[src/rtl/minc_pkg.sv]
// -----------------------------------------------------------------------------
// minc_pkg
// Shared types and sizes for the minc data-RAM arbiter slice.
//   arb_state_t : arbiter FSM states (idle / host holds the RAM)
//   owner_t     : which requester issued the read now in flight
//   MINC_AW/DW  : default RAM address / data widths
// -----------------------------------------------------------------------------
package minc_pkg;

  localparam int unsigned MINC_AW = 8;
  localparam int unsigned MINC_DW = 8;

  typedef enum logic [0:0] {
    ST_IDLE      = 1'b0,
    ST_HOST_LOCK = 1'b1
  } arb_state_t;

  typedef enum logic [1:0] {
    OWN_NONE = 2'd0,
    OWN_CPU  = 2'd1,
    OWN_HOST = 2'd2
  } owner_t;

endpackage

[src/rtl/minc_starve_ctr.sv]
// -----------------------------------------------------------------------------
// minc_starve_ctr
// Saturating count of consecutive cycles the host was denied. Only built
// when MINC_ARB_STARVE_GUARD_EN is defined.
//   CLK, nRESET : clock, asynchronous active-low reset
//   inc_i       : host requested but was not granted this cycle
//   clr_i       : host granted or host request dropped (wins over inc_i)
//   hit_o       : count has reached MAX, host must win the next grant
// -----------------------------------------------------------------------------
module minc_starve_ctr #(
  parameter int unsigned MAX = 4
) (
  input  logic CLK,
  input  logic nRESET,
  input  logic inc_i,
  input  logic clr_i,
  output logic hit_o
);

  localparam int unsigned CW = $clog2(MAX + 1);

  logic [CW-1:0] cnt_q, cnt_d;

  assign hit_o = (cnt_q == CW'(MAX));

  always_comb begin
    cnt_d = cnt_q;
    if (clr_i) begin
      cnt_d = '0;
    end else if (inc_i && !hit_o) begin
      cnt_d = cnt_q + CW'(1);
    end
  end

  always_ff @(posedge CLK or negedge nRESET) begin
    if (!nRESET) begin
      cnt_q <= '0;
    end else begin
      cnt_q <= cnt_d;
    end
  end

endmodule

[src/rtl/minc_ram_arbiter.sv]
// -----------------------------------------------------------------------------
// minc_ram_arbiter
// Shares the single-port minc data RAM between the CPU core and the host
// debug/loader port. At most one access is granted per cycle, the CPU has
// fixed priority, and the host can lock the RAM for bursts. Synchronous read
// data is steered back to whichever side issued the read.
//
// Optional build macro: MINC_ARB_STARVE_GUARD_EN
//   Defined   : after STARVE_MAX consecutive denied host cycles the host
//               beats the CPU for one grant.
//   Undefined : strict CPU priority, no starvation counter.
//
// Ports
//   CLK, nRESET                 clock, asynchronous active-low reset
//   cpu_req/we/addr/wdata       CPU request (held until cpu_gnt)
//   cpu_gnt/rvalid/rdata        CPU grant and read response
//   host_req/we/addr/wdata      host request (held until host_gnt)
//   host_lock                   keep the RAM owned by the host after its grant
//   host_gnt/rvalid/rdata       host grant and read response
//   mem_en/we/addr/wdata        RAM macro command
//   mem_rdata                   RAM read data, valid the cycle after a read
//   locked                      host currently owns the RAM
// -----------------------------------------------------------------------------
module minc_ram_arbiter
  import minc_pkg::*;
#(
  parameter int unsigned AW         = MINC_AW,
  parameter int unsigned DW         = MINC_DW,
  parameter int unsigned STARVE_MAX = 4
) (
  input  logic          CLK,
  input  logic          nRESET,
  input  logic          cpu_req,
  input  logic          cpu_we,
  input  logic [AW-1:0] cpu_addr,
  input  logic [DW-1:0] cpu_wdata,
  output logic          cpu_gnt,
  output logic          cpu_rvalid,
  output logic [DW-1:0] cpu_rdata,
  input  logic          host_req,
  input  logic          host_we,
  input  logic [AW-1:0] host_addr,
  input  logic [DW-1:0] host_wdata,
  input  logic          host_lock,
  output logic          host_gnt,
  output logic          host_rvalid,
  output logic [DW-1:0] host_rdata,
  output logic          mem_en,
  output logic          mem_we,
  output logic [AW-1:0] mem_addr,
  output logic [DW-1:0] mem_wdata,
  input  logic [DW-1:0] mem_rdata,
  output logic          locked
);

  arb_state_t state_q, state_d;
  owner_t     owner_q, owner_d;
  logic       force_host;

`ifdef MINC_ARB_STARVE_GUARD_EN
  logic starve_hit;

  minc_starve_ctr #(
    .MAX (STARVE_MAX)
  ) u_starve_ctr (
    .CLK    (CLK),
    .nRESET (nRESET),
    .inc_i  (host_req & ~host_gnt),
    .clr_i  (host_gnt | ~host_req),
    .hit_o  (starve_hit)
  );

  assign force_host = starve_hit & host_req;
`else
  assign force_host = 1'b0;
`endif

  // Grant / next-state decode.
  // NOTE: every output of this block gets a default first so no latch is inferred.
  always_comb begin
    state_d  = state_q;
    cpu_gnt  = 1'b0;
    host_gnt = 1'b0;

    unique case (state_q)
      ST_IDLE: begin
        if (cpu_req && !force_host) begin
          cpu_gnt = 1'b1;
        end else if (host_req) begin
          host_gnt = 1'b1;
          if (host_lock) begin
            state_d = ST_HOST_LOCK;
          end
        end
      end
      ST_HOST_LOCK: begin
        // CPU is stalled; the host keeps the RAM until it drops host_lock.
        host_gnt = host_req;
        if (!host_lock) begin
          state_d = ST_IDLE;
        end
      end
      default: state_d = ST_IDLE;
    endcase

    // No access may reach the RAM while reset is asserted.
    if (!nRESET) begin
      cpu_gnt  = 1'b0;
      host_gnt = 1'b0;
    end
  end

  // Record who owns the read whose data returns next cycle.
  always_comb begin
    owner_d = OWN_NONE;
    if (cpu_gnt && !cpu_we) begin
      owner_d = OWN_CPU;
    end else if (host_gnt && !host_we) begin
      owner_d = OWN_HOST;
    end
  end

  // NOTE: sequential state uses non-blocking assignments only.
  always_ff @(posedge CLK or negedge nRESET) begin
    if (!nRESET) begin
      state_q <= ST_IDLE;
      owner_q <= OWN_NONE;
    end else begin
      state_q <= state_d;
      owner_q <= owner_d;
    end
  end

  // RAM command muxed from the granted side; write enable only with a grant.
  assign mem_en    = cpu_gnt | host_gnt;
  assign mem_we    = cpu_gnt ? cpu_we    : (host_gnt & host_we);
  assign mem_addr  = cpu_gnt ? cpu_addr  : host_addr;
  assign mem_wdata = cpu_gnt ? cpu_wdata : host_wdata;

  assign cpu_rvalid  = (owner_q == OWN_CPU);
  assign host_rvalid = (owner_q == OWN_HOST);
  assign cpu_rdata   = mem_rdata;
  assign host_rdata  = mem_rdata;
  assign locked      = (state_q == ST_HOST_LOCK);

endmodule
[config.mk]
export PLATFORM = asap7
export DESIGN_NAME = minc_ram_arbiter
export DESIGN_NICKNAME = d
export VERILOG_FILES = /design/src/rtl/minc_pkg.sv /design/src/rtl/minc_starve_ctr.sv /design/src/rtl/minc_ram_arbiter.sv
export SDC_FILE = /design/constraint.sdc
export NUM_CORES = 1
export LEC_CHECK = 0
export BUFFER_PORTS_ARGS = -buffer_cell BUFx2_ASAP7_75t_R
export CORE_UTILIZATION = 35
export CORNER = TC
export CTS_BUF_LIST = BUFx8_ASAP7_75t_R
export DETAILED_ROUTE_END_ITERATION = 6
export PLACE_DENSITY = 0.9
export SYNTH_ARGS = -nofsm -noshare
export SYNTH_HDL_FRONTEND = slang
export SYNTH_SLANG_ARGS = --single-unit
[constraint.sdc]
# times in ps, capacitances in fF
create_clock -name CLK -period 530 [get_ports CLK]
set_clock_uncertainty 20 [all_clocks]
set_input_delay 106 -clock CLK [delete_from_list [all_inputs] [get_ports CLK]]
set_output_delay 106 -clock CLK [all_outputs]
set_load 1 [all_outputs]
==> run summary, run 1 <==
Status
* run status: completed

Place
* gp weighted congestion: 0.521
* area of placed instances: 11.3 µm²
* # port buffers: 61
* detailed-placement wirelength estimate: 205 µm
* Worst Setup Slack post-DPL: 114 ps

Pwr
* internal power summed over all cells: 35.9 µW
* Peak VDD IR: 1.30 mV
* Leakage Power: 10.5 nW
* sequential fraction of design power: 10.4%
* overall power: 47.4 µW
* Psw: 11.5 µW
* Pwr per Cell Area: 3990 nW/µm²
* power share of the clock group: 49.5%
* Gate power share: 40.1%
* switching portion of total power: 24.2%

Clocking
* PostCTS Resize Cnt: 0
* deepest level of the CTS H-tree: 1
* CTS sink cnt: 3
* worst-case clock buffer depth: 2
* number of setup buffers added after CTS: 0
* CTS root buf: BUFx8_ASAP7_75t_R
* latest clock arrival within the worst-skew pair: 40 ps
* CTS tree: built
* hold buffer count at cts: 0
* clock transition at the registers of the reported paths: 9 ps
* CTS Buf Count: 3

Final layout
* diode insertion count for antenna repair: 0
* fin area: 11.9 µm²
* count of nets after finishing: 171
* area added between synthesis and finish: 61.7%
* FILL cells: 127
* share of post-route cells with drive strength above 1: 78.9%

Floorplan
* effective utilization at floorplan: 37.5%
* placeable core area: 19.6 µm²
* row count: 16
* Chip Width: 6.58 µm
* total I/O pin count: 86
* overall die height: 6.58 µm
* total die area: 43.3 µm²

STA
* slew margin rel.: 78.3%
* Max Fclk: 2.41 GHz
* minimum clock period: 416 ps
* unrepaired setup endpoints after global routing: false
* setup TNS: 0 ps
* hold violation total from the final report: 0
* slack of the critical path: 114 ps
* actual transition at the worst max-transition pin: 69.4 ps
* share of the clock period used by the worst path: 78.5%
* pins over their slew limit: 0
* Setup-failing EPs final: 0

Synth
* ys flop type: DFFASRHQNx1_ASAP7_75t_R
* syn avg cell area: 0.0993 µm²
* ys async rst share: 100%
* total standard cell area after synthesis: 7.35 µm²
* most instantiated library cell after synthesis: AND2x2_ASAP7_75t_R
* cell type contributing the most total cell area after synthesis: AND2x2_ASAP7_75t_R
* flip-flop and latch count after synthesis: 3
* Distinct cells, synth: 15
* post-synthesis sequential area ratio: 15.5%
* number of instances in the synthesized netlist: 74
* top post-synthesis cells by area: AND2x2_ASAP7_75t_R 21%, BUFx2_ASAP7_75t_R 17%, DFFASRHQNx1_ASAP7_75t_R 15%
* Yosys top cell area share: 21.4%
* top post-synthesis cells by count: 18 x AND2x2_ASAP7_75t_R, 17 x BUFx2_ASAP7_75t_R, 9 x AO21x2_ASAP7_75t_R, 8 x AO21x1_ASAP7_75t_R, 5 x INVx1_ASAP7_75t_R
* Yosys warning total: 1

Worst setup path
* endpoint class of the critical path: primary output
* Startpoint Class: input pin
* class of the most critical setup path: input pin to primary output
* start point of the critical path: cpu_req
* critical path arrival: 290 ps
* startpoint of the worst register-to-register path: locked
* Req. time, crit path: 404 ps
* Max FO, Critical Path: 17

Global route
* pin count of the biggest net entering global routing: 18
* Congestion Overflow GR: 0
* vias in the first global route: 781
* first-pass GRT wire length: 350 µm
* global-route usage over all layers: 6.64%

Route
* number of DRC violations after detailed-routing iteration 0: 9
* drt first pass iters: 2
* Antenna Violating Nets Remaining: 0
* DRC Markers: 0
* routed wire length per instance: 1.45 µm
* routed via count: 747
* via density per instance: 4.82
* Routed Wire Length: 224 µm

Hold path
* worst min-delay path class: input pin to asynchronous set/reset pin

Job
* Max-Cap Viols: 0

==> power by group through the flow <==
stage               clock network (mW)  registers, mW  logic [mW]
finish                          0.0235        0.00491      0.0190
global route                    0.0245        0.00494      0.0200
CTS                             0.0238        0.00491      0.0192
detailed placement                   0        0.00497      0.0192
global placement                     0        0.00497      0.0190
floorplan                            0        0.00494      0.0121
==> final timing paths <==
path                            cells after the start            to  slack, ps
worst max-delay path                                7  mem_wdata[2]        114
worst min-delay path                                1        locked         43
worst max register to register                      3    owner_q[1]        348
worst min register to register                      2    owner_q[0]         77
max in group asynchronous                           1    owner_q[0]        436
min in group CLK                                    2        locked         67
==> per-stage QoR <==
stage          std cells  util, %  hold WS (ps)
6_report             155     60.6          43.3
5_1_grt              155     60.6          43.6
4_1_cts              155     60.6          43.8
3_5_place_dp         151     57.7          77.4
3_3_place_gp         151     57.7          75.7
2_1_floorplan         76        -          64.8
==> worst max-delay path, stage by stage <==
cell,delay [ps]
BUFx2_ASAP7_75t_R,21
AND2x4_ASAP7_75t_R,24
NAND2x2_ASAP7_75t_R,33
INVx4_ASAP7_75t_R,29
AND2x2_ASAP7_75t_R,28
AO21x2_ASAP7_75t_R,24
BUFx2_ASAP7_75t_R,19
==> kinds of logic (layout without fill, tap and decap cells) <==
family | after synthesis | after routing | synth area share (%)
compound gates | 19 | 19 | 24.8
buf+inv | 24 | 71 | 24.6
other cells | 1 | 3 | 0.595
simple gates | 27 | 27 | 34.5
flops | 3 | 3 | 15.5
==> sequential cells by signal (all words and copies together) (netlist names) <==
name     count
locked       1
owner_q      2
==> layer usage <==
layer | routed length, µm | share of wire (%) | track usage (%)
M3 | 70 | 31 | 9.88
M6 | 0 | 0 | 0.153
M4 | 58 | 26 | 5.94
M5 | 21 | 9.4 | 4.36
M7 | 0 | 0 | 0
M2 | 72 | 32 | 13.3
==> cell usage in the layout, fill, tap and decap left out, types with 2 or more instances in the layout <==
cell,Yosys,final
AND3x1_ASAP7_75t_R,4,4
AO21x1_ASAP7_75t_R,8,8
AND2x4_ASAP7_75t_R,2,2
AND2x2_ASAP7_75t_R,18,18
BUFx8_ASAP7_75t_R,0,3
DFFASRHQNx1_ASAP7_75t_R,3,3
BUFx2_ASAP7_75t_R,17,61
INVx1_ASAP7_75t_R,5,6
AO21x2_ASAP7_75t_R,9,9
OA21x2_ASAP7_75t_R,2,2
TIEHIx1_ASAP7_75t_R,1,3
==> layout make-up <==
class | instances | area (µm²) | share of cell area [%]
inverter | 6 | 0.306 | 2.58
tap | 32 | 0.933 | 7.85
tie | 3 | 0.131 | 1.10
clock inverter | 1 | 0.0437 | 0.368
clock buffer | 3 | 0.525 | 4.42
multi-input combinational | 46 | 4.36 | 36.7
timing repair buffer | 61 | 4.45 | 37.4
sequential | 3 | 1.14 | 9.57
Note: power is estimated with default switching activity, not from simulation.
==> inputs of run 2 (changes only) <==
--- a/config.mk
+++ b/config.mk
@@ -6,11 +6,12 @@
 export NUM_CORES = 1
 export LEC_CHECK = 0
 export BUFFER_PORTS_ARGS = -buffer_cell BUFx2_ASAP7_75t_R
-export CORE_UTILIZATION = 35
+export CORE_ASPECT_RATIO = 1.4
+export CORE_UTILIZATION = 29
 export CORNER = TC
 export CTS_BUF_LIST = BUFx8_ASAP7_75t_R
 export DETAILED_ROUTE_END_ITERATION = 6
-export PLACE_DENSITY = 0.9
+export PLACE_DENSITY = 0.8
 export SYNTH_ARGS = -nofsm -noshare
 export SYNTH_HDL_FRONTEND = slang
 export SYNTH_SLANG_ARGS = --single-unit
==> constraint.sdc (replaced) <==
# times in ps, capacitances in fF
create_clock -name CLK -period 339 [get_ports CLK]
set_clock_uncertainty 20 [all_clocks]
set_input_delay 67.8 -clock CLK [delete_from_list [all_inputs] [get_ports CLK]]
set_output_delay 67.8 -clock CLK [all_outputs]
set_load 1 [all_outputs]
==> run 2 against run 1 <==
Compared with the run above:
- sequential power rose by 56%
- sequential share of layout area fell by 0.36 points
- clock power rose by 55%
==> run summary, run 2 (synthesis results as in run 1) <==
Status
* run status: completed

Floorplan
* overall die height: 7.96 µm
* total I/O pin count: 86
* placeable core area: 23.9 µm²
* effective utilization at floorplan: 30.8%
* total die area: 49.8 µm²
* Chip Width: 6.25 µm
* row count: 21

Route
* DRC Markers: 0
* via density per instance: 4.50
* length of routed wiring on M2: 68 µm
* Routed Wire Length: 214 µm
* Antenna Violating Nets Remaining: 0
* number of DRC violations after detailed-routing iteration 0: 32
* routed wire length per instance: 1.28 µm
* M4 layer wire length in the routed design: 54 µm
* routed via count: 751
* total M3 wirelength after detailed routing: 76 µm
* drt first pass iters: 2

Final layout
* leading cell type in the layout, fill and taps excluded: BUFx2_ASAP7_75t_R
* share of post-route cells with drive strength above 1: 79.2%
* number of non-filler instances in the completed layout: 167
* Largest register FFs: 2
* count of nets after finishing: 173
* area added between synthesis and finish: 68.1%
* diode insertion count for antenna repair: 0
* most frequent cells in the layout: 61 x BUFx2_ASAP7_75t_R, 18 x AND2x2_ASAP7_75t_R, 9 x AO21x2_ASAP7_75t_R
* Sequential cell area: 1.14 µm²
* FILL cells: 158
* Largest Register: owner_q
* total area of multi-input combinational cells: 4.36 µm²

Worst setup path
* class of the most critical setup path: register to primary output
* Register-to-Register Path Depth: 4
* Req. time, crit path: 251 ps
* endpoint class of the critical path: primary output
* Startpoint Class: register
* Max FO, Critical Path: 17
* critical path arrival: 245 ps

Place
* # port buffers: 61
* Cells after DPL: 162
* detailed-placement wirelength estimate: 189 µm
* Worst Setup Slack post-DPL: 36.3 ps
* gp weighted congestion: 0.554

Clocking
* CTS sink cnt: 3
* CTS root buf: BUFx8_ASAP7_75t_R
* deepest level of the CTS H-tree: 1
* number of setup buffers added after CTS: 0
* PostCTS Resize Cnt: 0
* worst-case clock buffer depth: 2
* CTS tree: built
* hold buffer count at cts: 0
* CTS Buf Count: 3
* latest clock arrival within the worst-skew pair: 40 ps
* clock transition at the registers of the reported paths: 9 ps

Global route
* global-route usage over all layers: 5.51%
* first-pass GRT wire length: 337 µm
* vias in the first global route: 798
* Congestion Overflow GR: 0
* pin count of the biggest net entering global routing: 18

STA
* Setup-failing EPs final: 0
* Max Fclk: 3.00 GHz
* setup TNS: 0 ps
* hold violation total from the final report: 0
* slew margin rel.: 85.9%
* slack of the critical path: 6.08 ps
* minimum clock period: 333 ps
* share of the clock period used by the worst path: 98.2%
* unrepaired setup endpoints after global routing: true
* pins over their slew limit: 0
* actual transition at the worst max-transition pin: 45.0 ps

Job
* Max-Cap Viols: 0

Pwr
* Pwr per Cell Area: 6030 nW/µm²
* Leakage Power: 10.8 nW
* Peak VDD IR: 2.34 mV
* overall power: 74.5 µW

Hold path
* worst min-delay path class: input pin to asynchronous set/reset pin

==> run 2: changes by cell type in the layout (fill, tap and decap cells not counted) <==
| cell | before | now |
|---|---|---|
| BUFx3_ASAP7_75t_R | 0 | 2 |
==> run 2: cell type report <==
type | count | area share, %
clock buffer | 3 | 4.25
clock inverter | 1 | 0.354
inverter | 6 | 2.48
multi-input combinational | 46 | 35.3
sequential | 3 | 9.21
tap | 42 | 9.92
tie | 3 | 1.06
timing repair buffer | 63 | 37.4
==> run 2: path summary, 6_finish.rpt <==
path / start / slack [ps] / to
max: locked / 6 / mem_wdata[5]
min: nRESET / 6 / owner_q[0]
max reg2reg: locked / 138 / owner_q[1]
min reg2reg: locked / 78 / owner_q[0]
max in group asynchronous: nRESET / 283 / locked
min in group CLK: host_lock / 29 / locked
==> run 2: power by group <==
group	switching, mW	internal [mW]
sequential	0.000421	0.00722
clock	0.00623	0.0302
combinational	0.0112	0.0193
==> run 2: critical path: stages, from the launching register on <==
cell	delay [ps]
DFFASRHQNx1_ASAP7_75t_R	71
AND2x4_ASAP7_75t_R	31
NAND2x2_ASAP7_75t_R	14
INVx4_ASAP7_75t_R	18
AND2x2_ASAP7_75t_R	25
AO21x2_ASAP7_75t_R	24
BUFx2_ASAP7_75t_R	19
==> run 2: per-stage QoR <==
stage / hold slack, ps / cell area (µm²) / utilization (%)
after global routing: 6.27 / 12.3 / 51.7
after CTS: 5.46 / 12.3 / 51.3
after global placement: 47.0 / 11.7 / 49.0
after floorplan: 26.6 / 7.44 / -
final: 5.77 / 12.3 / 51.7
after detailed placement: 47.5 / 11.7 / 49.0
==> run 2: routing by layer <==
metal / track usage (%) / part of all wire, % / up-vias
M7: 0 / 0 / -
M5: 2.85 / 6.5 / 6
M6: 0.282 / 0 / 0
M4: 5.53 / 25 / 30
M3: 9.56 / 36 / 69
M1: - / - / 318
M2: 9.53 / 32 / 328
==> inputs of run 3 (changes only) <==
==> config.mk (replaced) <==
export PLATFORM = asap7
export DESIGN_NAME = minc_ram_arbiter
export DESIGN_NICKNAME = d
export VERILOG_FILES = /design/src/rtl/minc_pkg.sv /design/src/rtl/minc_starve_ctr.sv /design/src/rtl/minc_ram_arbiter.sv
export SDC_FILE = /design/constraint.sdc
export NUM_CORES = 1
export LEC_CHECK = 0
export CORE_AREA = 1 1 5.1 5.3
export CORNER = TC
export CTS_BUF_LIST = BUFx8_ASAP7_75t_R
export DETAILED_ROUTE_END_ITERATION = 6
export DIE_AREA = 0 0 6.1 6.3
export DONT_BUFFER_PORTS = 1
export PLACE_DENSITY = 0.65
export SYNTH_ARGS = -nofsm -noshare
export SYNTH_HDL_FRONTEND = slang
export SYNTH_SLANG_ARGS = --single-unit
==> run 3 against run 2 <==
Compared with the run above:
- register-to-register slack better by 16 ps
- hold slack better by 1.5 ps
- combinational power down 48%
- cell area down 38%
- total power down 18%
- sequential share of layout area up 5.7 points
==> run summary, run 3 (synthesis results as in run 1) <==
Route
* Routed Wire Length: 166 µm
* Antenna Violating Nets Remaining: 0
* drt first pass iters: 2
* routed wire length per instance: 1.75 µm
* DRC Markers: 0
* routed via count: 576
* via density per instance: 6.06
* number of DRC violations after detailed-routing iteration 0: 5

Worst setup path
* Max FO, Critical Path: 17
* critical path arrival: 225 ps
* endpoint class of the critical path: primary output
* combined buffer and inverter count along the critical path: 1
* worst-path cell chain: AND2x4 -> NAND2x2 -> INVx4 -> AND2x2 -> AO21x2
* Worst path top cell family by delay: flip-flops
* cell type of the slowest stage on the worst timing path: DFFASRHQNx1_ASAP7_75t_R
* Critical Path Max Stage Delay: 71 ps
* Req. time, crit path: 251 ps
* Startpoint Class: register
* class of the most critical setup path: register to primary output

Final layout
* count of nets after finishing: 113
* fin area: 7.61 µm²
* leading cell type in the layout, fill and taps excluded: AND2x2_ASAP7_75t_R
* Largest Register: owner_q
* final core utilization: 46.4%
* number of non-filler instances in the completed layout: 95
* area added between synthesis and finish: 3.58%
* Largest register FFs: 2
* share of post-route cells with drive strength above 1: 60.0%
* most frequent cells in the layout: 18 x AND2x2_ASAP7_75t_R, 9 x AO21x2_ASAP7_75t_R, 8 x AO21x1_ASAP7_75t_R
* diode insertion count for antenna repair: 0

Pwr
* Pwr per Cell Area: 7990 nW/µm²
* Leakage Power: 6.42 nW
* Peak VDD IR: 3.17 mV
* overall power: 60.8 µW

Floorplan
* total I/O pin count: 86
* total die area: 38.4 µm²
* effective utilization at floorplan: 44.8%
* row count: 15
* placeable core area: 16.4 µm²
* Chip Width: 6.10 µm
* overall die height: 6.30 µm

Clocking
* worst-case clock buffer depth: 2
* CTS tree: built
* latest clock arrival within the worst-skew pair: 40 ps
* clock transition at the registers of the reported paths: 9 ps
* CTS root buf: BUFx8_ASAP7_75t_R
* deepest level of the CTS H-tree: 1
* CTS sink cnt: 3
* CTS Buf Count: 3

STA
* setup TNS: 0 ps
* unrepaired setup endpoints after global routing: false
* slack of the critical path: 25.8 ps
* worst slack on hold paths: 7.23 ps
* Setup-failing EPs final: 0
* hold violation total from the final report: 0
* share of the clock period used by the worst path: 92.4%
* pins over their slew limit: 0
* slew margin rel.: 86.2%
* minimum clock period: 313 ps
* actual transition at the worst max-transition pin: 44.2 ps
* Max Fclk: 3.19 GHz

Status
* run status: completed

Place
* area of placed instances: 6.90 µm²
* Cells after DPL: 89
* # port buffers: 0
* detailed-placement wirelength estimate: 142 µm
* gp weighted congestion: 0.488
* Worst Setup Slack post-DPL: 67.8 ps

Global route
* vias in the first global route: 602
* first-pass GRT wire length: 251 µm
* Congestion Overflow GR: 0
* pin count of the biggest net entering global routing: 18
* global-route usage over all layers: 5.25%

Job
* Max-Cap Viols: 0

Hold path
* worst min-delay path class: input pin to register

==> run 3: changes by cell type in the layout (fill, tap and decap cells not counted) <==
cell and delta:
BUFx3_ASAP7_75t_R -1, BUFx2_ASAP7_75t_R -59
==> run 3: routing by layer <==
metal | global-route usage (%) | wire length (µm) | vias to the layer above
M5 | 4.79 | 28 | 6
M7 | 0 | 0 | -
M4 | 5.73 | 38 | 51
M2 | 7.49 | 40 | 245
M3 | 8.38 | 58 | 76
M6 | 0.543 | 0 | 0
M1 | - | - | 198
==> run 3: power breakdown <==
group	internal, mW	total, mW	switching (mW)
Combinational	0.00881	0.0159	0.00713
Clock	0.0302	0.0372	0.00700
Sequential	0.00722	0.00764	0.000420
==> run 3: area by class of cell <==
cell class / count / area [µm²]
fill: 95 / 8.79
multi-input combinational: 46 / 4.36
sequential: 3 / 1.14
tap: 30 / 0.875
clock buffer: 3 / 0.525
inverter: 6 / 0.306
timing repair buffer: 3 / 0.233
tie: 3 / 0.131
clock inverter: 1 / 0.0437
==> run 3: what timing repair did <==
| action | CTS | global route |
|---|---|---|
| hold endpoints to repair | 3 | 0 |
| resized for setup | 0 | 0 |
| setup buffers | 0 | 0 |
| hold buffers | 2 | 0 |
==> run 3: path summary, 6_finish.rpt <==
path,startpoint,slack [ps],endpoint,cells past startpoint
worst max-delay path,locked,26,mem_wdata[2],5
worst min-delay path,nRESET,7,owner_q[0],1
min in group asynchronous,nRESET,15,locked,2
worst min register to register,locked,75,owner_q[0],2
max in group asynchronous,nRESET,271,owner_q[0],2
worst max register to register,locked,154,owner_q[1],3
